This run uses the IHP SG13G2 PDK with a modified .lib file. The gates' delay, capacitance and power values were changed, so the results differ from those of the original IHP SG13G2. The other PDK files (.lef, .gds, wire RC) are unchanged.

### src/rtl/vram_diag_pkg.sv
// vram_diag_pkg: shared SPI command bytes, group size and readout FSM states
package vram_diag_pkg;
  localparam logic [7:0] READ_VRAM = 8'h88;
  localparam logic [7:0] PARITY_ERROR = 8'h22;
  localparam logic [7:0] PARITY_OK = 8'h00;
  localparam int GROUP_BYTES = 8;
  typedef enum logic [2:0] {
    S_IDLE, S_CMD, S_DATA, S_PARITY, S_STATUS, S_COMMIT, S_FINISH, S_ABORT
  } state_t;
endpackage

### src/rtl/spi_master_byte.sv
// spi_master_byte: mode-0 SPI master exchanging one byte MSB first per load
module spi_master_byte #(
  parameter int CLK_DIV = 4
) (
  input  logic       fpga_clk,
  input  logic       fpga_reset,
  input  logic       load,
  input  logic [7:0] tx_byte,
  output logic [7:0] rx_byte,
  output logic       ready,
  output logic       spi_clk,
  output logic       spi_mosi,
  input  logic       spi_miso
);
  logic active_q, active_d, sclk_q, sclk_d, ready_q, ready_d, half;
  logic [7:0] tx_q, tx_d, rx_q, rx_d, cnt_q, cnt_d;
  logic [2:0] bit_q, bit_d;
  logic [1:0] sync_q, sync_d;
  always_comb begin
    active_d = active_q;
    sclk_d = sclk_q;
    ready_d = 1'b0;
    tx_d = tx_q;
    rx_d = rx_q;
    cnt_d = cnt_q;
    bit_d = bit_q;
    sync_d = {sync_q[0], spi_miso};
    half = cnt_q == 8'(CLK_DIV - 1);
    if (!active_q) begin
      if (load) begin
        active_d = 1'b1;
        tx_d = tx_byte;
        cnt_d = '0;
        bit_d = '0;
        sclk_d = 1'b0;
      end
    end else begin
      cnt_d = half ? 8'd0 : cnt_q + 8'd1;
      if (half) begin
        sclk_d = !sclk_q;
        if (sclk_q) begin
          rx_d = {rx_q[6:0], sync_q[1]};
          bit_d = bit_q + 3'd1;
          if (bit_q == 3'd7) begin
            active_d = 1'b0;
            ready_d = 1'b1;
          end else tx_d = {tx_q[6:0], 1'b0};
        end
      end
    end
  end
  always_ff @(posedge fpga_clk or posedge fpga_reset) begin
    if (fpga_reset) begin
      active_q <= 1'b0;
      sclk_q <= 1'b0;
      ready_q <= 1'b0;
      tx_q <= '0;
      rx_q <= '0;
      cnt_q <= '0;
      bit_q <= '0;
      sync_q <= '0;
    end else begin
      active_q <= active_d;
      sclk_q <= sclk_d;
      ready_q <= ready_d;
      tx_q <= tx_d;
      rx_q <= rx_d;
      cnt_q <= cnt_d;
      bit_q <= bit_d;
      sync_q <= sync_d;
    end
  end
  assign rx_byte = rx_q;
  assign ready = ready_q;
  assign spi_clk = sclk_q;
  assign spi_mosi = tx_q[7];
endmodule

### src/rtl/vram_spi_reader.sv
// vram_spi_reader: reads VRAM over SPI in parity-checked 8-byte groups into a frame buffer
module vram_spi_reader
  import vram_diag_pkg::*;
#(
  parameter int CLK_DIV = 4,
  parameter int BYTE_GAP = 8,
  parameter int MAX_RETRIES = 3
) (
  input  logic        fpga_clk,
  input  logic        fpga_reset,
  input  logic        start,
  input  logic [10:0] vram_size,
  output logic        spi_clk,
  output logic        spi_select,
  output logic        spi_mosi,
  input  logic        spi_miso,
  output logic        wr_en,
  output logic [10:0] wr_address,
  output logic [7:0]  wr_data,
  output logic        busy,
  output logic        done,
  output logic        error,
  output logic [7:0]  retry_count
);
  state_t state_q, state_d;
  logic [GROUP_BYTES-1:0][7:0] buf_q, buf_d;
  logic [2:0] idx_q, idx_d;
  logic [10:0] rem_q, rem_d, base_q, base_d, wr_addr_q, wr_addr_d;
  logic [7:0] gap_q, gap_d, fails_q, fails_d, retry_q, retry_d, wr_data_q, wr_data_d;
  logic launched_q, launched_d, mis_q, mis_d, sel_q, sel_d, wr_en_q, wr_en_d;
  logic busy_q, busy_d, done_q, done_d, error_q, error_d;
  logic load, ready, last;
  logic [7:0] tx, rx, par;
  logic [3:0] gsz;
  spi_master_byte #(.CLK_DIV(CLK_DIV)) u_byte (
    .fpga_clk(fpga_clk), .fpga_reset(fpga_reset), .load(load), .tx_byte(tx),
    .rx_byte(rx), .ready(ready), .spi_clk(spi_clk), .spi_mosi(spi_mosi), .spi_miso(spi_miso)
  );
  always_comb begin
    state_d = state_q;
    buf_d = buf_q;
    idx_d = idx_q;
    rem_d = rem_q;
    base_d = base_q;
    gap_d = gap_q != 8'd0 ? gap_q - 8'd1 : gap_q;
    fails_d = fails_q;
    retry_d = retry_q;
    launched_d = launched_q;
    mis_d = mis_q;
    sel_d = sel_q;
    wr_en_d = 1'b0;
    wr_addr_d = wr_addr_q;
    wr_data_d = wr_data_q;
    busy_d = busy_q;
    done_d = 1'b0;
    error_d = error_q;
    par = '0;
    for (int k = 0; k < GROUP_BYTES; k++) par[k] = ^buf_q[k];
    gsz = rem_q >= 11'd8 ? 4'd8 : {1'b0, rem_q[2:0]};
    last = {1'b0, idx_q} == gsz - 4'd1;
    tx = state_q == S_CMD ? READ_VRAM : (state_q == S_STATUS && mis_q) ? PARITY_ERROR : PARITY_OK;
    load = 1'b0;
    if (state_q inside {S_CMD, S_DATA, S_PARITY, S_STATUS}) begin
      load = !launched_q && gap_q == 8'd0;
      if (load) launched_d = 1'b1;
      if (ready) begin
        launched_d = 1'b0;
        gap_d = 8'(BYTE_GAP);
      end
    end
    case (state_q)
      S_IDLE: if (start) begin
        error_d = 1'b0;
        retry_d = '0;
        if (vram_size == 11'd0) done_d = 1'b1;
        else begin
          state_d = S_CMD;
          busy_d = 1'b1;
          sel_d = 1'b0;
          rem_d = vram_size;
          base_d = '0;
          idx_d = '0;
          fails_d = '0;
          gap_d = '0;
          launched_d = 1'b0;
        end
      end
      S_CMD: if (ready) state_d = S_DATA;
      S_DATA: if (ready) begin
        buf_d[idx_q] = rx;
        idx_d = last ? 3'd0 : idx_q + 3'd1;
        if (last) state_d = rem_q >= 11'd8 ? S_PARITY : S_COMMIT;
      end
      S_PARITY: if (ready) begin
        mis_d = rx != par;
        state_d = S_STATUS;
      end
      S_STATUS: if (ready) begin
        if (!mis_q) state_d = S_COMMIT;
        else begin
          retry_d = retry_q + 8'(retry_q != 8'hFF);
          if (fails_q == 8'(MAX_RETRIES)) begin
            state_d = S_ABORT;
            sel_d = 1'b1;
            error_d = 1'b1;
          end else begin
            fails_d = fails_q + 8'd1;
            state_d = S_DATA;
          end
        end
      end
      S_COMMIT: begin
        wr_en_d = 1'b1;
        wr_addr_d = base_q + 11'(idx_q);
        wr_data_d = buf_q[idx_q];
        idx_d = last ? 3'd0 : idx_q + 3'd1;
        if (last) begin
          base_d = base_q + 11'(gsz);
          rem_d = rem_q - 11'(gsz);
          fails_d = '0;
          state_d = rem_q == 11'(gsz) ? S_FINISH : S_DATA;
          sel_d = rem_q == 11'(gsz);
        end
      end
      S_FINISH, S_ABORT: begin
        state_d = S_IDLE;
        done_d = 1'b1;
        busy_d = 1'b0;
      end
      default: state_d = S_IDLE;
    endcase
  end
  always_ff @(posedge fpga_clk or posedge fpga_reset) begin
    if (fpga_reset) begin
      state_q <= S_IDLE;
      buf_q <= '0;
      idx_q <= '0;
      rem_q <= '0;
      base_q <= '0;
      gap_q <= '0;
      fails_q <= '0;
      retry_q <= '0;
      launched_q <= 1'b0;
      mis_q <= 1'b0;
      sel_q <= 1'b1;
      wr_en_q <= 1'b0;
      wr_addr_q <= '0;
      wr_data_q <= '0;
      busy_q <= 1'b0;
      done_q <= 1'b0;
      error_q <= 1'b0;
    end else begin
      state_q <= state_d;
      buf_q <= buf_d;
      idx_q <= idx_d;
      rem_q <= rem_d;
      base_q <= base_d;
      gap_q <= gap_d;
      fails_q <= fails_d;
      retry_q <= retry_d;
      launched_q <= launched_d;
      mis_q <= mis_d;
      sel_q <= sel_d;
      wr_en_q <= wr_en_d;
      wr_addr_q <= wr_addr_d;
      wr_data_q <= wr_data_d;
      busy_q <= busy_d;
      done_q <= done_d;
      error_q <= error_d;
    end
  end
  assign spi_select = sel_q;
  assign wr_en = wr_en_q;
  assign wr_address = wr_addr_q;
  assign wr_data = wr_data_q;
  assign busy = busy_q;
  assign done = done_q;
  assign error = error_q;
  assign retry_count = retry_q;
endmodule

### config.mk
export PLATFORM = ihp-sg13g2
export DESIGN_NAME = vram_spi_reader
export DESIGN_NICKNAME = d
export VERILOG_FILES = /design/src/rtl/vram_diag_pkg.sv /design/src/rtl/spi_master_byte.sv /design/src/rtl/vram_spi_reader.sv
export SDC_FILE = /design/constraint.sdc
export NUM_CORES = 1
export LEC_CHECK = 0
export BUFFER_PORTS_ARGS = -buffer_cell sg13g2_buf_2
export CAP_MARGIN = 10
export CORE_MARGIN = 20
export CORE_UTILIZATION = 40
export DETAILED_ROUTE_END_ITERATION = 10
export LIB_FILES = /design/modified/sg13g2_stdcell_typ_1p20V_25C.lib
export PLACE_DENSITY_LB_ADDON = 0.15
export SYNTH_ARGS = -nofsm -noshare
export SYNTH_HDL_FRONTEND = slang
export SYNTH_SLANG_ARGS = --single-unit
### constraint.sdc
create_clock -name fpga_clk -period 7.76 [get_ports fpga_clk]
set_input_delay 1.552 -clock fpga_clk [delete_from_list [all_inputs] [get_ports fpga_clk]]
set_output_delay 1.552 -clock fpga_clk [all_outputs]
set_load 0.01 [all_outputs]
### ihp-sg13g2_excerpts/config.mk
# Some lines of ihp-sg13g2/config.mk
# A value set with ?= is a default, which the design's own settings replace.
export DONT_USE_CELLS += \
sg13g2_lgcp_1 \
sg13g2_sighold \
sg13g2_slgcp_1 \
sg13g2_dfrbp_2
export IO_PLACER_V ?= Metal2
export IO_PLACER_H ?= Metal3
export CORE_MARGIN ?= 17.5
export PLACE_DENSITY ?= 0.65
export MIN_ROUTING_LAYER    ?= Metal2
export MAX_ROUTING_LAYER    ?= Metal5
### ihp-sg13g2_excerpts/tech.lef
# Some lines of ihp-sg13g2/lef/sg13g2_tech.lef
LAYER Metal1
  TYPE ROUTING ;
  DIRECTION HORIZONTAL ;
  PITCH 0.42 ;
  WIDTH 0.16 ;
END Metal1
LAYER Metal2
  TYPE ROUTING ;
  DIRECTION VERTICAL ;
  PITCH 0.48 ;
  WIDTH 0.20 ;
END Metal2
LAYER Metal3
  TYPE ROUTING ;
  DIRECTION HORIZONTAL ;
  PITCH 0.42 ;
  WIDTH 0.20 ;
END Metal3
LAYER Metal4
  TYPE ROUTING ;
  DIRECTION VERTICAL ;
  PITCH 0.48 ;
  WIDTH 0.20 ;
END Metal4
LAYER Metal5
  TYPE ROUTING ;
  DIRECTION HORIZONTAL ;
  PITCH 0.42 ;
  WIDTH 0.20 ;
END Metal5
# Some lines of ihp-sg13g2/lef/sg13g2_stdcell.lef
SITE CoreSite
  CLASS CORE ;
  SIZE 0.48 BY 3.78 ;
END CoreSite
### ihp-sg13g2_excerpts/setRC.tcl
# Some lines of ihp-sg13g2/setRC.tcl
# Resistance in kohm and capacitance in pF, per um of wire. Final timing uses extracted values instead.
set_layer_rc -layer Metal2 -resistance 2.53519E-03 -capacitance 1.69121E-04
set_layer_rc -layer Metal3 -resistance 1.54329E-03 -capacitance 1.82832E-04
set_layer_rc -layer Metal4 -resistance 6.31424E-04 -capacitance 1.66454E-04
set_layer_rc -layer Metal5 -resistance 6.84051E-04 -capacitance 8.57431E-05
set_wire_rc -signal -resistance 2.07259E-03 -capacitance 1.73072E-04
set_wire_rc -clock -resistance 2.48603E-03 -capacitance 1.44812E-04
### ihp-sg13g2_excerpts/modified/cells.lib
/* Modified .lib (not the original IHP SG13G2 values) */
/* Excerpt of the modified library that the flow read. Cells: for some kinds of gate, the type with
   the most instances after synthesis (run 1). Some cells of the worst setup path after layout (run
   1) are included. Delay tables are given for some arcs of that path, cut to the rows and columns
   near its slews and loads. Where several tables fit an arc's edges, the slowest sets its delay;
   tables that set no delay on this path are left out. The other tables are samples, cut to their
   first index points. Other cells, attributes and tables are omitted. */
/* /design/modified/sg13g2_stdcell_typ_1p20V_25C.lib (modified) */
library (sg13g2_stdcell_typ_1p20V_25C) {
  delay_model : table_lookup;
  capacitive_load_unit (1,pf);
  leakage_power_unit : "1pW";
  time_unit : "1ns";
  voltage_unit : "1V";
  nom_voltage : 1.2;
  power_lut_template (POWER_7x7ds1) {
    variable_1 : input_transition_time;
    variable_2 : total_output_net_capacitance;
  }
  lu_table_template (TIMING_DELAY_7x7ds1) {
    variable_1 : input_net_transition;
    variable_2 : total_output_net_capacitance;
  }
  power_lut_template (passive_POWER_7x1ds1) {
    variable_1 : input_transition_time;
  }
  cell (sg13g2_a21oi_1) {
    area : 9.072;
    cell_leakage_power : 122.49;
    pin (Y) {
      direction : "output";
      function : "!((A1*A2)+B1)";
      max_capacitance : 0.3;
    }
    pin (A1) {
      direction : "input";
      capacitance : 0.00358656;
      rise_capacitance : 0.00355324;
      fall_capacitance : 0.00361988;
    }
    pin (A2) {
      direction : "input";
      capacitance : 0.00362889;
      rise_capacitance : 0.00368403;
      fall_capacitance : 0.00357376;
    }
    pin (B1) {
      direction : "input";
      capacitance : 0.00342517;
      rise_capacitance : 0.00350907;
      fall_capacitance : 0.00334127;
    }
  }
  cell (sg13g2_a22oi_1) {
    area : 10.8486;
    pin (Y) {
      direction : "output";
      function : "!((A1*A2)+(B1*B2))";
      max_capacitance : 0.3;
      timing () {
        related_pin : "A2";
        timing_sense : negative_unate;
        timing_type : combinational;
        when : "(A1 * B1)";
        cell_rise (TIMING_DELAY_7x7ds1) {
          index_1 ("0.0966, 0.174");
          index_2 ("0.001, 0.0234");
          values ( \
            "0.120697, 0.298255", \
            "0.145525, 0.335687" \
          );
        }
      }
    }
    pin (A1) {
      direction : "input";
      capacitance : 0.0036933;
      rise_capacitance : 0.00366588;
      fall_capacitance : 0.00372071;
    }
    pin (A2) {
      direction : "input";
      capacitance : 0.00368387;
      rise_capacitance : 0.003745;
      fall_capacitance : 0.00362275;
    }
    pin (B1) {
      direction : "input";
      capacitance : 0.00361507;
      rise_capacitance : 0.00377831;
      fall_capacitance : 0.00345183;
    }
    pin (B2) {
      direction : "input";
      capacitance : 0.00358831;
      rise_capacitance : 0.00366376;
      fall_capacitance : 0.00351288;
    }
  }
  cell (sg13g2_and2_1) {
    area : 9.072;
    cell_leakage_power : 104.584;
    pin (X) {
      direction : "output";
      function : "(A*B)";
      max_capacitance : 0.3;
      timing () {
        related_pin : "A";
        timing_sense : positive_unate;
        timing_type : combinational;
        cell_rise (TIMING_DELAY_7x7ds1) {
          index_1 ("0.0186, 0.0966");
          index_2 ("0.001, 0.0234");
          values ( \
            "0.0994462, 0.202623", \
            "0.147731, 0.252368" \
          );
        }
      }
    }
    pin (A) {
      direction : "input";
      capacitance : 0.00233916;
      rise_capacitance : 0.00234082;
      fall_capacitance : 0.00233748;
    }
    pin (B) {
      direction : "input";
      capacitance : 0.00233323;
      rise_capacitance : 0.00238234;
      fall_capacitance : 0.00228412;
    }
  }
  cell (sg13g2_buf_1) {
    area : 7.2576;
    cell_leakage_power : 118.039;
    pin (X) {
      direction : "output";
      function : "A";
      max_capacitance : 0.3;
      timing () {
        related_pin : "A";
        timing_sense : positive_unate;
        timing_type : combinational;
        cell_rise (TIMING_DELAY_7x7ds1) {
          index_1 ("0.6408, 1.263, 2.5074");
          index_2 ("0.001, 0.0234, 0.039");
          values ( \
            "0.30798, 0.445724, 0.522889", \
            "0.402322, 0.564158, 0.641183", \
            "0.529061, 0.727934, 0.811729" \
          );
        }
      }
    }
    pin (A) {
      direction : "input";
      capacitance : 0.00276134;
      rise_capacitance : 0.00279713;
      fall_capacitance : 0.00272554;
    }
  }
  cell (sg13g2_dfrbpq_1) {
    area : 48.9888;
    cell_leakage_power : 464.57;
    pin (Q) {
      direction : "output";
      function : "IQ";
      max_capacitance : 0.3;
      timing () {
        related_pin : "CLK";
        timing_sense : non_unate;
        timing_type : rising_edge;
        cell_fall (TIMING_DELAY_7x7ds1) {
          index_1 ("0.0186, 0.0966");
          index_2 ("0.0234, 0.039");
          values ( \
            "0.223756, 0.260792", \
            "0.264133, 0.301315" \
          );
        }
      }
    }
    pin (CLK) {
      direction : "input";
      capacitance : 0.0025758;
      rise_capacitance : 0.0027615;
      fall_capacitance : 0.00235916;
      internal_power () {
        rise_power (passive_POWER_7x1ds1) {
          index_1 ("0.0186, 0.0966, 0.174");
          values ( \
            "0.00961072, 0.00927463, 0.0092976" \
          );
        }
      }
    }
    pin (D) {
      direction : "input";
      capacitance : 0.00132025;
      rise_capacitance : 0.00131086;
      fall_capacitance : 0.00132964;
    }
    pin (RESET_B) {
      direction : "input";
      capacitance : 0.00473059;
      rise_capacitance : 0.00473983;
      fall_capacitance : 0.00472289;
    }
    ff (IQ,IQN) {
      clear : "RESET_B'";
      clocked_on : "CLK";
      next_state : "D";
    }
  }
  cell (sg13g2_inv_1) {
    area : 5.4432;
    cell_leakage_power : 79.384;
    pin (Y) {
      direction : "output";
      function : "!(A)";
      max_capacitance : 0.3;
      timing () {
        related_pin : "A";
        timing_sense : negative_unate;
        timing_type : combinational;
        cell_rise (TIMING_DELAY_7x7ds1) {
          index_1 ("0.0186, 0.0966");
          index_2 ("0.001, 0.0234");
          values ( \
            "0.0357826, 0.147721", \
            "0.0693101, 0.221639" \
          );
        }
      }
    }
    pin (A) {
      direction : "input";
      capacitance : 0.00312552;
      rise_capacitance : 0.00318193;
      fall_capacitance : 0.00306912;
    }
  }
  cell (sg13g2_mux2_1) {
    area : 18.144;
    cell_leakage_power : 150.267;
    pin (X) {
      direction : "output";
      function : "(!S*A0)+(S*A1)";
      max_capacitance : 0.3;
      timing () {
        related_pin : "A0";
        timing_sense : positive_unate;
        timing_type : combinational;
        cell_rise (TIMING_DELAY_7x7ds1) {
          index_1 ("0.0186, 0.0966, 0.174");
          index_2 ("0.001, 0.0234");
          values ( \
            "0.141528, 0.268037", \
            "0.205147, 0.332252", \
            "0.248439, 0.377144" \
          );
        }
      }
      internal_power () {
        related_pin : "S";
        rise_power (POWER_7x7ds1) {
          index_1 ("0.0186, 0.0966");
          index_2 ("0.001, 0.0234");
          values ( \
            "0.0137967, 0.0143752", \
            "0.0136579, 0.014207" \
          );
        }
      }
    }
    pin (A0) {
      direction : "input";
      capacitance : 0.0035313;
      rise_capacitance : 0.00358522;
      fall_capacitance : 0.00347736;
    }
    pin (A1) {
      direction : "input";
      capacitance : 0.00366345;
      rise_capacitance : 0.00371716;
      fall_capacitance : 0.00360975;
    }
    pin (S) {
      direction : "input";
      capacitance : 0.00641389;
      rise_capacitance : 0.00647267;
      fall_capacitance : 0.00635512;
    }
  }
  cell (sg13g2_nand2_1) {
    area : 7.2576;
    cell_leakage_power : 78.8082;
    pin (Y) {
      direction : "output";
      function : "!(A*B)";
      max_capacitance : 0.3;
      timing () {
        related_pin : "A";
        timing_sense : negative_unate;
        timing_type : combinational;
        cell_fall (TIMING_DELAY_7x7ds1) {
          index_1 ("0.0966, 0.174, 0.3294");
          index_2 ("0.001, 0.0234, 0.039");
          values ( \
            "0.0942175, 0.294766, 0.409715", \
            "0.117075, 0.358132, 0.480938", \
            "0.148335, 0.457736, 0.601804" \
          );
        }
      }
    }
    pin (A) {
      direction : "input";
      capacitance : 0.00282821;
      rise_capacitance : 0.00286909;
      fall_capacitance : 0.00278734;
    }
    pin (B) {
      direction : "input";
      capacitance : 0.00291856;
      rise_capacitance : 0.00303411;
      fall_capacitance : 0.002803;
    }
  }
  cell (sg13g2_nor2_1) {
    area : 7.2576;
    cell_leakage_power : 79.6066;
    pin (Y) {
      direction : "output";
      function : "!(A+B)";
      max_capacitance : 0.3;
    }
    pin (A) {
      direction : "input";
      capacitance : 0.00258458;
      rise_capacitance : 0.00256035;
      fall_capacitance : 0.0026088;
    }
    pin (B) {
      direction : "input";
      capacitance : 0.0024812;
      rise_capacitance : 0.00254385;
      fall_capacitance : 0.00241854;
    }
  }
  cell (sg13g2_nor3_1) {
    area : 9.072;
    pin (Y) {
      direction : "output";
      function : "!(A+B+C)";
      max_capacitance : 0.3;
      timing () {
        related_pin : "B";
        timing_sense : negative_unate;
        timing_type : combinational;
        cell_rise (TIMING_DELAY_7x7ds1) {
          index_1 ("0.6408, 1.263");
          index_2 ("0.0234, 0.039");
          values ( \
            "0.864537, 1.15599", \
            "1.1037, 1.45157" \
          );
        }
      }
    }
    pin (A) {
      direction : "input";
      capacitance : 0.00255933;
      rise_capacitance : 0.00252461;
      fall_capacitance : 0.00259405;
    }
    pin (B) {
      direction : "input";
      capacitance : 0.00256892;
      rise_capacitance : 0.00256075;
      fall_capacitance : 0.0025771;
    }
    pin (C) {
      direction : "input";
      capacitance : 0.00246395;
      rise_capacitance : 0.00252975;
      fall_capacitance : 0.00239814;
    }
  }
  cell (sg13g2_o21ai_1) {
    area : 9.072;
    cell_leakage_power : 148.169;
    pin (Y) {
      direction : "output";
      function : "!((A1+A2)*B1)";
      max_capacitance : 0.3;
      timing () {
        related_pin : "A1";
        timing_sense : negative_unate;
        timing_type : combinational;
        cell_rise (TIMING_DELAY_7x7ds1) {
          index_1 ("0.174, 0.3294");
          index_2 ("0.001, 0.0234");
          values ( \
            "0.143494, 0.357544", \
            "0.176627, 0.421496" \
          );
        }
      }
    }
    pin (A1) {
      direction : "input";
      capacitance : 0.00323669;
      rise_capacitance : 0.00332561;
      fall_capacitance : 0.00314776;
    }
    pin (A2) {
      direction : "input";
      capacitance : 0.00320698;
      rise_capacitance : 0.00338644;
      fall_capacitance : 0.00302751;
    }
    pin (B1) {
      direction : "input";
      capacitance : 0.00308124;
      rise_capacitance : 0.00316764;
      fall_capacitance : 0.00299485;
    }
  }
  cell (sg13g2_or3_1) {
    area : 12.7008;
    cell_leakage_power : 75.5923;
    pin (X) {
      direction : "output";
      function : "(A+B+C)";
      max_capacitance : 0.3;
      timing () {
        related_pin : "A";
        timing_sense : positive_unate;
        timing_type : combinational;
        cell_rise (TIMING_DELAY_7x7ds1) {
          index_1 ("0.0186, 0.0966, 0.174");
          index_2 ("0.001, 0.0234, 0.039");
          values ( \
            "0.111683, 0.228701, 0.304319", \
            "0.182415, 0.300115, 0.375664", \
            "0.230503, 0.350093, 0.425577" \
          );
        }
      }
    }
    pin (A) {
      direction : "input";
      capacitance : 0.0022051;
      rise_capacitance : 0.00221409;
      fall_capacitance : 0.00219611;
    }
    pin (B) {
      direction : "input";
      capacitance : 0.00214849;
      rise_capacitance : 0.00217972;
      fall_capacitance : 0.00211725;
    }
    pin (C) {
      direction : "input";
      capacitance : 0.00204262;
      rise_capacitance : 0.00212448;
      fall_capacitance : 0.00196076;
    }
  }
  cell (sg13g2_xnor2_1) {
    area : 14.5152;
    cell_leakage_power : 148.023;
    pin (Y) {
      direction : "output";
      function : "!(A^B)";
      max_capacitance : 0.3;
      timing () {
        related_pin : "A";
        timing_sense : non_unate;
        timing_type : combinational;
        cell_rise (TIMING_DELAY_7x7ds1) {
          index_1 ("0.0186, 0.0966, 0.174");
          index_2 ("0.001, 0.0234, 0.039");
          values ( \
            "0.0630995, 0.216241, 0.320563", \
            "0.0950478, 0.253556, 0.3583", \
            "0.114895, 0.285786, 0.391434" \
          );
        }
      }
      internal_power () {
        related_pin : "B";
        rise_power (POWER_7x7ds1) {
          index_1 ("0.0186, 0.0966, 0.174");
          index_2 ("0.001, 0.0234, 0.039");
          values ( \
            "0.00731829, 0.00728787, 0.00712184", \
            "0.00700807, 0.00715311, 0.00711787", \
            "0.00701321, 0.00716594, 0.00711534" \
          );
        }
      }
    }
    pin (A) {
      direction : "input";
      capacitance : 0.00668993;
      rise_capacitance : 0.00672943;
      fall_capacitance : 0.00665043;
    }
    pin (B) {
      direction : "input";
      capacitance : 0.00605509;
      rise_capacitance : 0.00608044;
      fall_capacitance : 0.00602974;
    }
  }
}
The following results are with the modified .lib, not the original.
* Use of the excerpt's cells after synthesis (run 1)
** Cells by type
- dfrbpq_1 :: number 173, total area 8475.1 µm²
- mux2_1 :: number 98, total area 1778.1 µm²
- o21ai_1 :: number 75, total area 680.4 µm²
- xnor2_1 :: number 71, total area 1030.6 µm²
- a21oi_1 :: number 55, total area 499.0 µm²
- buf_1 :: number 54, total area 391.9 µm²
- nand2_1 :: number 53, total area 384.7 µm²
- nor2_1 :: number 42, total area 304.8 µm²
- inv_1 :: number 40, total area 217.7 µm²
- a22oi_1 :: number 30, total area 325.5 µm²
- and2_1 :: number 26, total area 235.9 µm²
- nor3_1 :: number 21, total area 190.5 µm²
- or3_1 :: number 5, total area 63.5 µm²
- other types (22) :: number 180, total area 2208.1 µm²
- total :: number 923, total area 16785.7 µm²

* Cell delays on the worst setup path of the routed design (run 1)
With extracted wires. A load is pins plus wire; the timer also models wire resistance, so a delay can differ from the table's value at that load.
** Start of the path
- Path kind :: register -> register
- Launch clock arrival :: 0.8106 ns
** Arc by arc
- dfrbpq_1 :: timing arc CLK->Q, edge in and out rise->fall, wire delay to the input 0.0000 ns, input slew 0.0580 ns, fanout 6, load 0.0248 pF, cell delay 0.2474 ns
- nor4_2 :: timing arc B->Y, edge in and out fall->rise, wire delay to the input 0.0003 ns, input slew 0.0876 ns, fanout 7, load 0.0379 pF, cell delay 0.6600 ns
- nand2_2 :: timing arc A->Y, edge in and out rise->fall, wire delay to the input 0.0010 ns, input slew 0.6851 ns, fanout 5, load 0.0231 pF, cell delay 0.3982 ns
- o21ai_1 :: timing arc A1->Y, edge in and out fall->rise, wire delay to the input 0.0004 ns, input slew 0.3224 ns, fanout 2, load 0.0091 pF, cell delay 0.2634 ns
- nand4_1 :: timing arc A->Y, edge in and out rise->fall, wire delay to the input 0.0001 ns, input slew 0.1895 ns, fanout 6, load 0.0319 pF, cell delay 0.6696 ns
- nor3_1 :: timing arc B->Y, edge in and out fall->rise, wire delay to the input 0.0005 ns, input slew 0.6689 ns, fanout 5, load 0.0312 pF, cell delay 1.0220 ns
- buf_1 :: timing arc A->X, edge in and out rise->rise, wire delay to the input 0.0003 ns, input slew 0.8918 ns, fanout 6, load 0.0321 pF, cell delay 0.5363 ns
- nand2_1 :: timing arc A->Y, edge in and out rise->fall, wire delay to the input 0.0006 ns, input slew 0.2560 ns, fanout 1, load 0.0043 pF, cell delay 0.1748 ns
- a22oi_1 :: timing arc A2->Y, edge in and out fall->rise, wire delay to the input 0.0000 ns, input slew 0.1310 ns, fanout 1, load 0.0019 pF, cell delay 0.1390 ns
** End of the path
- Arrival time :: 4.9246 ns
- Required time :: 8.4327 ns
- Path slack :: 3.5081 ns

The following results are with the modified .lib, not the original.
==> out/results.ini, run 1 <==
[sta]
max_freq_ghz=0.2352
finalSetupTns_ns=0
finalCritPeriodShare=0.5479
tightest_slew_ns=1.813
relSlewSlack=0.2768
setup_violations=0
finalMaxSlewViolations=0
rsz0062_at_grt=false
clock_skew_ns=0.01697
finalHoldViolCount=0
min_period_ns=4.252
fanout_violations=1

[finish]
final_cell_mix=dfrbpq_1, mux2_1, buf_1
syn_to_final_growth_pct=11.63
final_nets=1047
multiInputGateArea_sq_um=7430
drive_gt1_frac=0.1045
layout_commonest_cell=dfrbpq_1
num_antenna_cells=0
area.sequential_sq_um=8475
n_fill_cell=2395
final_util=0.4574

[cts]
clock_sinks=173
cts_max_path_buffers=3
cts_tree=built
clk_pin_slew_worst_paths_ns=0.06
cts_resized=0
clkLatencyLatePin_ns=0.82
cts-hold-fix-buffers=0
htreeDepth=5
post-cts-setup-buffer-count=0
cts_inserted_buffers=49
cts_root_buffer=buf_8

[detailed_routing]
drtPass1Iterations=4
drc=0
wl_per_cell_um=29.89
vias=6741
drt_iter0_drc=288
wirelength_mm=31.17
detail-route-antenna-nets=0
viasPerCell=6.463

[power_and_ir_drop]
irDropWorstVdd_uv=1648
power_density_nw_per_um2=160.6
power_leakage_nw=1229

[global_route]
grt_pass1_wl_mm=49.69
grt_max_degree=17
grt_pass1_vias=7184
grt.overflow.total=0
grt.total_usage=0.07014
antenna_found_initial=0

[logic_synthesis]
ys_seq_area_frac=0.5049
ys_warn_count=1
syn-instance-count=923
ys.flop_type=dfrbpq_1
yosys.cell_types.count=35
synth_seq_cells=173
syn-num-nets=938
mappedNetlistArea_sq_um=16790
syn_avg_cell_area_sq_um=18.19

[die]
rows=53
dieArea_sq_um=59960
die_h_um=244.9
die_w_um=244.9
initial_core_util=0.4098
coreArea_sq_um=40970
n_tap_cell=0
io_pins=49

[critical_path]
critPathKind=register to register
crit_required_ns=8.43
worstPathMaxFanout=7
worstPathArrival_ns=4.92
critPathLaunchType=register
endpoint_kind=register

[flow_run]
maxCapViolations=0

[placed_design]
dp_hpwl_mm=23.45
portBuffers=48
gp_congestion=0.5020

[min_path]
hold_class=register to register

[outcome]
status=complete, but fails checks
violations=fanout limit

power by group:
| group | internal, mW | switching (mW) | total (mW) |
|---|---|---|---|
| clock network | 0.739 | 0.311 | 1.05 |
| logic | 0.306 | 0.339 | 0.645 |
| registers | 1.22 | 0.0896 | 1.31 |
path summary, 6_finish.rpt:
check / start / end / slack, ns / depth (start not counted)
max in group asynchronous: fpga_reset / retry_count[1]$_DFFE_PP0P_ / 4.47 / 6
worst max-delay path: rem_q[7]$_DFFE_PP0P_ / base_q[1]$_DFFE_PP0P_ / 3.51 / 8
worst min register to register: u_byte.sync_q[0]$_DFF_PP0_ / u_byte.sync_q[1]$_DFF_PP0_ / 0.21 / 0
min in group asynchronous: fpga_reset / u_byte.sync_q[0]$_DFF_PP0_ / 1.32 / 2
worst max register to register: rem_q[7]$_DFFE_PP0P_ / base_q[1]$_DFFE_PP0P_ / 3.51 / 8
worst min-delay path: u_byte.sync_q[0]$_DFF_PP0_ / u_byte.sync_q[1]$_DFF_PP0_ / 0.21 / 0
cell usage after synthesis (5+ instances only):
cell        n  area share
nor4_1     12      0.0078
nand4_1    15      0.0097
and2_1     26       0.014
xor2_1     19       0.016
nor2b_1    18      0.0097
buf_8       8       0.011
nand2b_1   15      0.0081
a21oi_1    55       0.030
and4_1      5      0.0043
mux2_1     98        0.11
nand3_1    30       0.016
a21o_1     22       0.017
dfrbpq_1  173        0.50
inv_1      40       0.013
a22oi_1    30       0.019
and3_1      6      0.0045
nand2_1    53       0.023
buf_1      54       0.023
a221oi_1    9      0.0078
nor2_1     42       0.018
nor3_1     21       0.011
o21ai_1    75       0.041
or3_1       5      0.0038
xnor2_1    71       0.061
sequential cells by signal, indices dropped and copies added (netlist names), 2 cells and up:
signal	flops
rem_q	11
u_byte.tx_q	7
u_byte.bit_q	3
retry_count	8
buf_q	64
u_byte.sync_q	2
gap_q	8
u_byte.cnt_q	8
base_q	11
fails_q	8
wr_data	8
wr_address	11
u_byte.rx_byte	8
idx_q	3
state_q	3
per-stage QoR:
stage	total power [mW]	cells	instance area, sq um	setup slack [ns]	hold WS, ns
floorplan	1.846	923	16790	1.199	0.1964
global placement	1.975	981	17140	3.356	0.1983
global route	3.150	1043	18740	3.028	0.2216
finish	3.010	1043	18740	3.508	0.2137
detailed placement	1.978	981	17140	3.237	0.2005
CTS	3.027	1043	18740	3.516	0.2161
cells by family (layout without fill, tap and decap cells):
logic type,after synthesis,in the layout,share of synthesized area
AND/OR/NAND/NOR,258,258,0.1393
AO/OA/AOI/OAI,192,192,0.1149
flip-flops,173,173,0.5049
buffers and inverters,110,230,0.05253
multiplexers,100,100,0.1105
XOR/XNOR,90,90,0.07783
worst max-delay path: stages (launching register included):
cell and delay (ns):
dfrbpq_1 0.25, nor4_2 0.66, nand2_2 0.40, o21ai_1 0.26, nand4_1 0.67, nor3_1 1.02
buf_1 0.54, nand2_1 0.17, a22oi_1 0.14
routing by layer:
layer,vias to the layer above,part of all wire,routed length (um),track usage
Metal1,3585,-,-,-
Metal2,3082,0.51,15890,0.1653
Metal3,74,0.48,14980,0.1198
Metal4,0,0.0098,306,0
Metal5,-,0,0,0
final cells by class:
type,instances,area share
Multi-Input combinational cell,640,0.3965
Clock buffer,62,0.08530
Inverter,43,0.01278
Sequential cell,173,0.4523
Timing Repair Buffer,125,0.05316
(Power assumes the default switching activity.)
==> inputs of run 2 (changes only) <==
Clock period 7.76 ns to 4.2 ns, I/O delays scaled along.
The following results are with the modified .lib, not the original.
==> out/results.ini, run 2 (same netlist as run 1, synthesis figures left out) <==
[outcome]
status=complete, but fails checks
violations=fanout limit

[placed_design]
dp_hpwl_mm=23.35
gp_congestion=0.4971
dp.cells=995
placed_area_sq_um=17250
portBuffers=48

[sta]
setup_violations=0
tightest_slew_ns=0.9603
max_freq_ghz=0.2715
finalSetupTns_ns=0
finalHoldViolCount=0
rsz0062_at_grt=false
min_period_ns=3.683
finalMaxSlewViolations=0
finalCritPeriodShare=0.8770
clock_skew_ns=0.01506
fanout_violations=1
relSlewSlack=0.6170

[global_route]
grt.overflow.total=0
antenna_found_initial=0
grt.total_usage=0.06974
use_metal2=0.1590
grt_pass1_wl_mm=49.78
busiest_layer=Metal2
grt_pass1_vias=7492
use_metal3=0.1231
grt_util_metal4=0.0002168
grt_max_degree=17

[detailed_routing]
drc=0
vias=6914
drt_iter0_drc=381
wl_per_cell_um=29.29
viasPerCell=6.541
wirelength_mm=30.96
drtPass1Iterations=4
detail-route-antenna-nets=0

[flow_run]
maxCapViolations=0

[cts]
cts_root_buffer=buf_8
cts_resized=0
cts_tree=built
htreeDepth=5
cts_max_path_buffers=3
cts_inserted_buffers=49
clkLatencyLatePin_ns=0.82
cts-hold-fix-buffers=0
clk_pin_slew_worst_paths_ns=0.05
clock_sinks=173
post-cts-setup-buffer-count=0

[power_and_ir_drop]
switching_share=0.2446
p_sw_mw=1.360
combPwrFrac=0.216
power_leakage_nw=1227
power_density_nw_per_um2=294.9
seqPwrFrac=0.436
internal_power_mw=4.199
clock_power_share=0.348
irDropWorstVdd_uv=5326

[finish]
final_area_sq_um=18850
num_antenna_cells=0
largest_reg_flops=64
fin_cells=1057
top_register=buf_q
syn_to_final_growth_pct=12.31
final_nets=1061
final_cell_mix=dfrbpq_1, mux2_1, buf_1
drive_gt1_frac=0.1097
layout_commonest_cell=dfrbpq_1

[critical_path]
critPathLaunchType=register
critPathKind=register to register
endpoint_kind=register
slowest_delay_ns=0.50
crit_required_ns=4.87
cpMostUsedCell=buf_1
cp_slowest_cell=a221oi_1
worstPathArrival_ns=4.35
worstPathMaxFanout=8
cp_cell_sequence=nor4_1, buf_1, nand4_1, and2_1, a21o_1, a221oi_1, buf_1, buf_1, a22oi_1

[die]
dieArea_sq_um=59960
n_tap_cell=0
die_h_um=244.9
initial_core_util=0.4098
coreArea_sq_um=40970
rows=53
die_w_um=244.9
io_pins=49

[min_path]
hold_class=primary input to register

[run 2: worst paths after layout]
check / from / endpoint / slack (ns) / cells past startpoint
max: rem_q[4]$_DFFE_PP0P_ / rem_q[6]$_DFFE_PP0P_ / 0.52 / 9
min reg2reg: u_byte.sync_q[0]$_DFF_PP0_ / u_byte.sync_q[1]$_DFF_PP0_ / 0.21 / 0
min: spi_miso / u_byte.sync_q[0]$_DFF_PP0_ / 0.16 / 1
max reg2reg: rem_q[4]$_DFFE_PP0P_ / rem_q[6]$_DFFE_PP0P_ / 0.52 / 9
max in group asynchronous: fpga_reset / buf_q[60]$_DFFE_PP0P_ / 2.42 / 5
min in group asynchronous: fpga_reset / u_byte.sync_q[0]$_DFF_PP0_ / 0.45 / 2
[run 2: routing by layer]
layer,wire (um),vias up,part of all wire
Metal1,-,3610,-
Metal2,15070,3208,0.49
Metal3,15350,96,0.50
Metal4,535,0,0.017
Metal5,0,-,0
[run 2: metrics by stage]
step	hold WS, ns	utilization	worst slack [ns]	total power, mW
4_1_cts	0.1299	0.4602	0.5708	5.593
3_3_place_gp	0.1983	0.4212	0.3896	3.659
5_1_grt	0.1082	0.4602	0.2442	5.829
6_report	0.1629	0.4602	0.5166	5.560
2_1_floorplan	0.1964	-	0.7125	3.394
3_5_place_dp	0.1971	0.4212	0.2643	3.659
[run 2: area by class of cell]
class	count	area (sq um)
clock buffer	62	1598
fill	2392	22110
inverter	43	241.3
multi-input combinational	640	7430
sequential	173	8475
timing repair buffer	139	1109
[run 2: power by group through the flow]
stage          Clock, mW  Sequential [mW]  Combinational (mW)
2_1_floorplan          0             2.42               0.973
3_5_place_dp           0             2.46                1.20
4_1_cts             1.96             2.43                1.21
6_report            1.93             2.43                1.20
5_1_grt             2.04             2.46                1.33
3_3_place_gp           0             2.46                1.20
[run 2: worst max-delay path, delay by kind of cell, from the launching register on]
kind	cells	cell delay, ns
DFF	1	0.23
buffers and inverters	3	1.25
AOI/OAI and AO/OA	3	0.84
and+or+nand+nor	3	1.21
==> inputs of run 3 (changes only) <==
Settings changed: CELL_PAD_IN_SITES_DETAIL_PLACEMENT from default to 1, CELL_PAD_IN_SITES_GLOBAL_PLACEMENT from default to 2.
The following results are with the modified .lib, not the original.
==> out/results.ini, run 3 (same netlist as run 1, synthesis figures left out) <==
[critical_path]
crit_start=rem_q[3]$_DFFE_PP0P_
crit_required_ns=4.88
r2r_start=rem_q[3]$_DFFE_PP0P_
endpoint_kind=register
critPathLaunchType=register
worstPathMaxFanout=8
worstPathArrival_ns=4.54
r2r_slack_ns=0.33
critPathKind=register to register

[global_route]
grt.total_usage=0.07797
antenna_found_initial=0
grt_pass1_wl_mm=55.19
grt.overflow.total=0
grt_max_degree=17
grt_pass1_vias=7734

[sta]
whs_ns=0.1625
clock_skew_ns=0.01445
finalCritPeriodShare=0.9210
tightest_slew_ns=0.9749
finalMaxSlewViolations=0
finalHoldViolCount=0
setup_violations=0
max_freq_ghz=0.2585
finalSetupTns_ns=0
relSlewSlack=0.6112
fanout_violations=1
rsz0062_at_grt=false
min_period_ns=3.868

[detailed_routing]
vias=7109
viasPerCell=6.745
wirelength_mm=35.27
drc=0
detail-route-antenna-nets=0
wl_per_cell_um=33.46
drtPass1Iterations=4
drt_iter0_drc=324

[finish]
num_antenna_cells=0
final_nets=1058
fin_cells=1054
layout_commonest_cell=dfrbpq_1
largest_reg_flops=64
final_cell_mix=dfrbpq_1, mux2_1, buf_1
drive_gt1_frac=0.1072
syn_to_final_growth_pct=12.15
n_fill_cell=2666
top_register=buf_q
final_area_sq_um=18830

[die]
rows=53
die_w_um=244.9
die_h_um=244.9
dieArea_sq_um=59960
coreArea_sq_um=40970
initial_core_util=0.4098
n_tap_cell=0
io_pins=49

[power_and_ir_drop]
power_density_nw_per_um2=298.6
irDropWorstVdd_uv=3411
power_leakage_nw=1157

[min_path]
min_from=spi_miso
hold_class=primary input to register

[placed_design]
dp.cells=992
placed_area_sq_um=17230
dp_hpwl_mm=26.55
gp_congestion=0.5061
portBuffers=48

[cts]
cts_resized=0
clk_pin_slew_worst_paths_ns=0.05
cts_root_buffer=buf_8
clock_sinks=173
post-cts-setup-buffer-count=0
clkLatencyLatePin_ns=0.82
cts_max_path_buffers=3
cts_tree=built
cts_inserted_buffers=49
htreeDepth=5
cts-hold-fix-buffers=0

[flow_run]
maxCapViolations=0

[outcome]
status=complete, but fails checks
violations=fanout limit

[run 3: cell count changes in the layout (fill, tap and decap cells not counted)]
cell / previous run / this run
buf_2: 55 / 52
[run 3: stage by stage]
step / setup WS (ns) / util / power (mW)
2_1_floorplan: 0.7125 / - / 3.394
3_3_place_gp: 0.4232 / 0.4205 / 3.654
3_5_place_dp: 0.2773 / 0.4205 / 3.705
4_1_cts: 0.3351 / 0.4596 / 5.657
5_1_grt: 0.02601 / 0.4596 / 5.880
6_report: 0.3316 / 0.4596 / 5.622
[run 3: layer usage]
metal	wire length (um)	track usage	share of wire
Metal5	0	0	0
Metal2	19360	0.1977	0.55
Metal3	15570	0.1223	0.44
Metal4	337	0	0.0096
[run 3: area by class of cell]
class                      count  area, sq um  share of cell area
clock buffer                  62         1598             0.08491
inverter                      43        241.3             0.01282
multi-input combinational    640         7430              0.3947
sequential                   173         8475              0.4502
timing repair buffer         136         1081             0.05744
[run 3: path summary, 6_finish.rpt]
path	to	cells after the start
worst max-delay path	rem_q[8]$_DFFE_PP0P_	11
worst min-delay path	u_byte.sync_q[0]$_DFF_PP0_	1
worst max register to register	rem_q[8]$_DFFE_PP0P_	11
worst min register to register	u_byte.sync_q[1]$_DFF_PP0_	0
max in group asynchronous	buf_q[24]$_DFFE_PP0P_	5
min in group asynchronous	u_byte.cnt_q[0]$_DFFE_PP0P_	3
[run 3: critical path, cell delays in order (launching register included)]
cell	delay, ns
dfrbpq_1	0.28
nor4_1	0.18
buf_1	0.33
nand4_1	0.24
buf_1	0.23
nand2b_1	0.20
nand4_1	0.35
a221oi_1	0.82
buf_1	0.50
buf_1	0.33
a21oi_1	0.17
a21oi_1	0.11
[run 3: report_power, final]
part / total [mW] / internal, mW / switching [mW]
Sequential: 2.44 / 2.26 / 0.181
Combinational: 1.23 / 0.569 / 0.660
Clock: 1.95 / 1.37 / 0.582
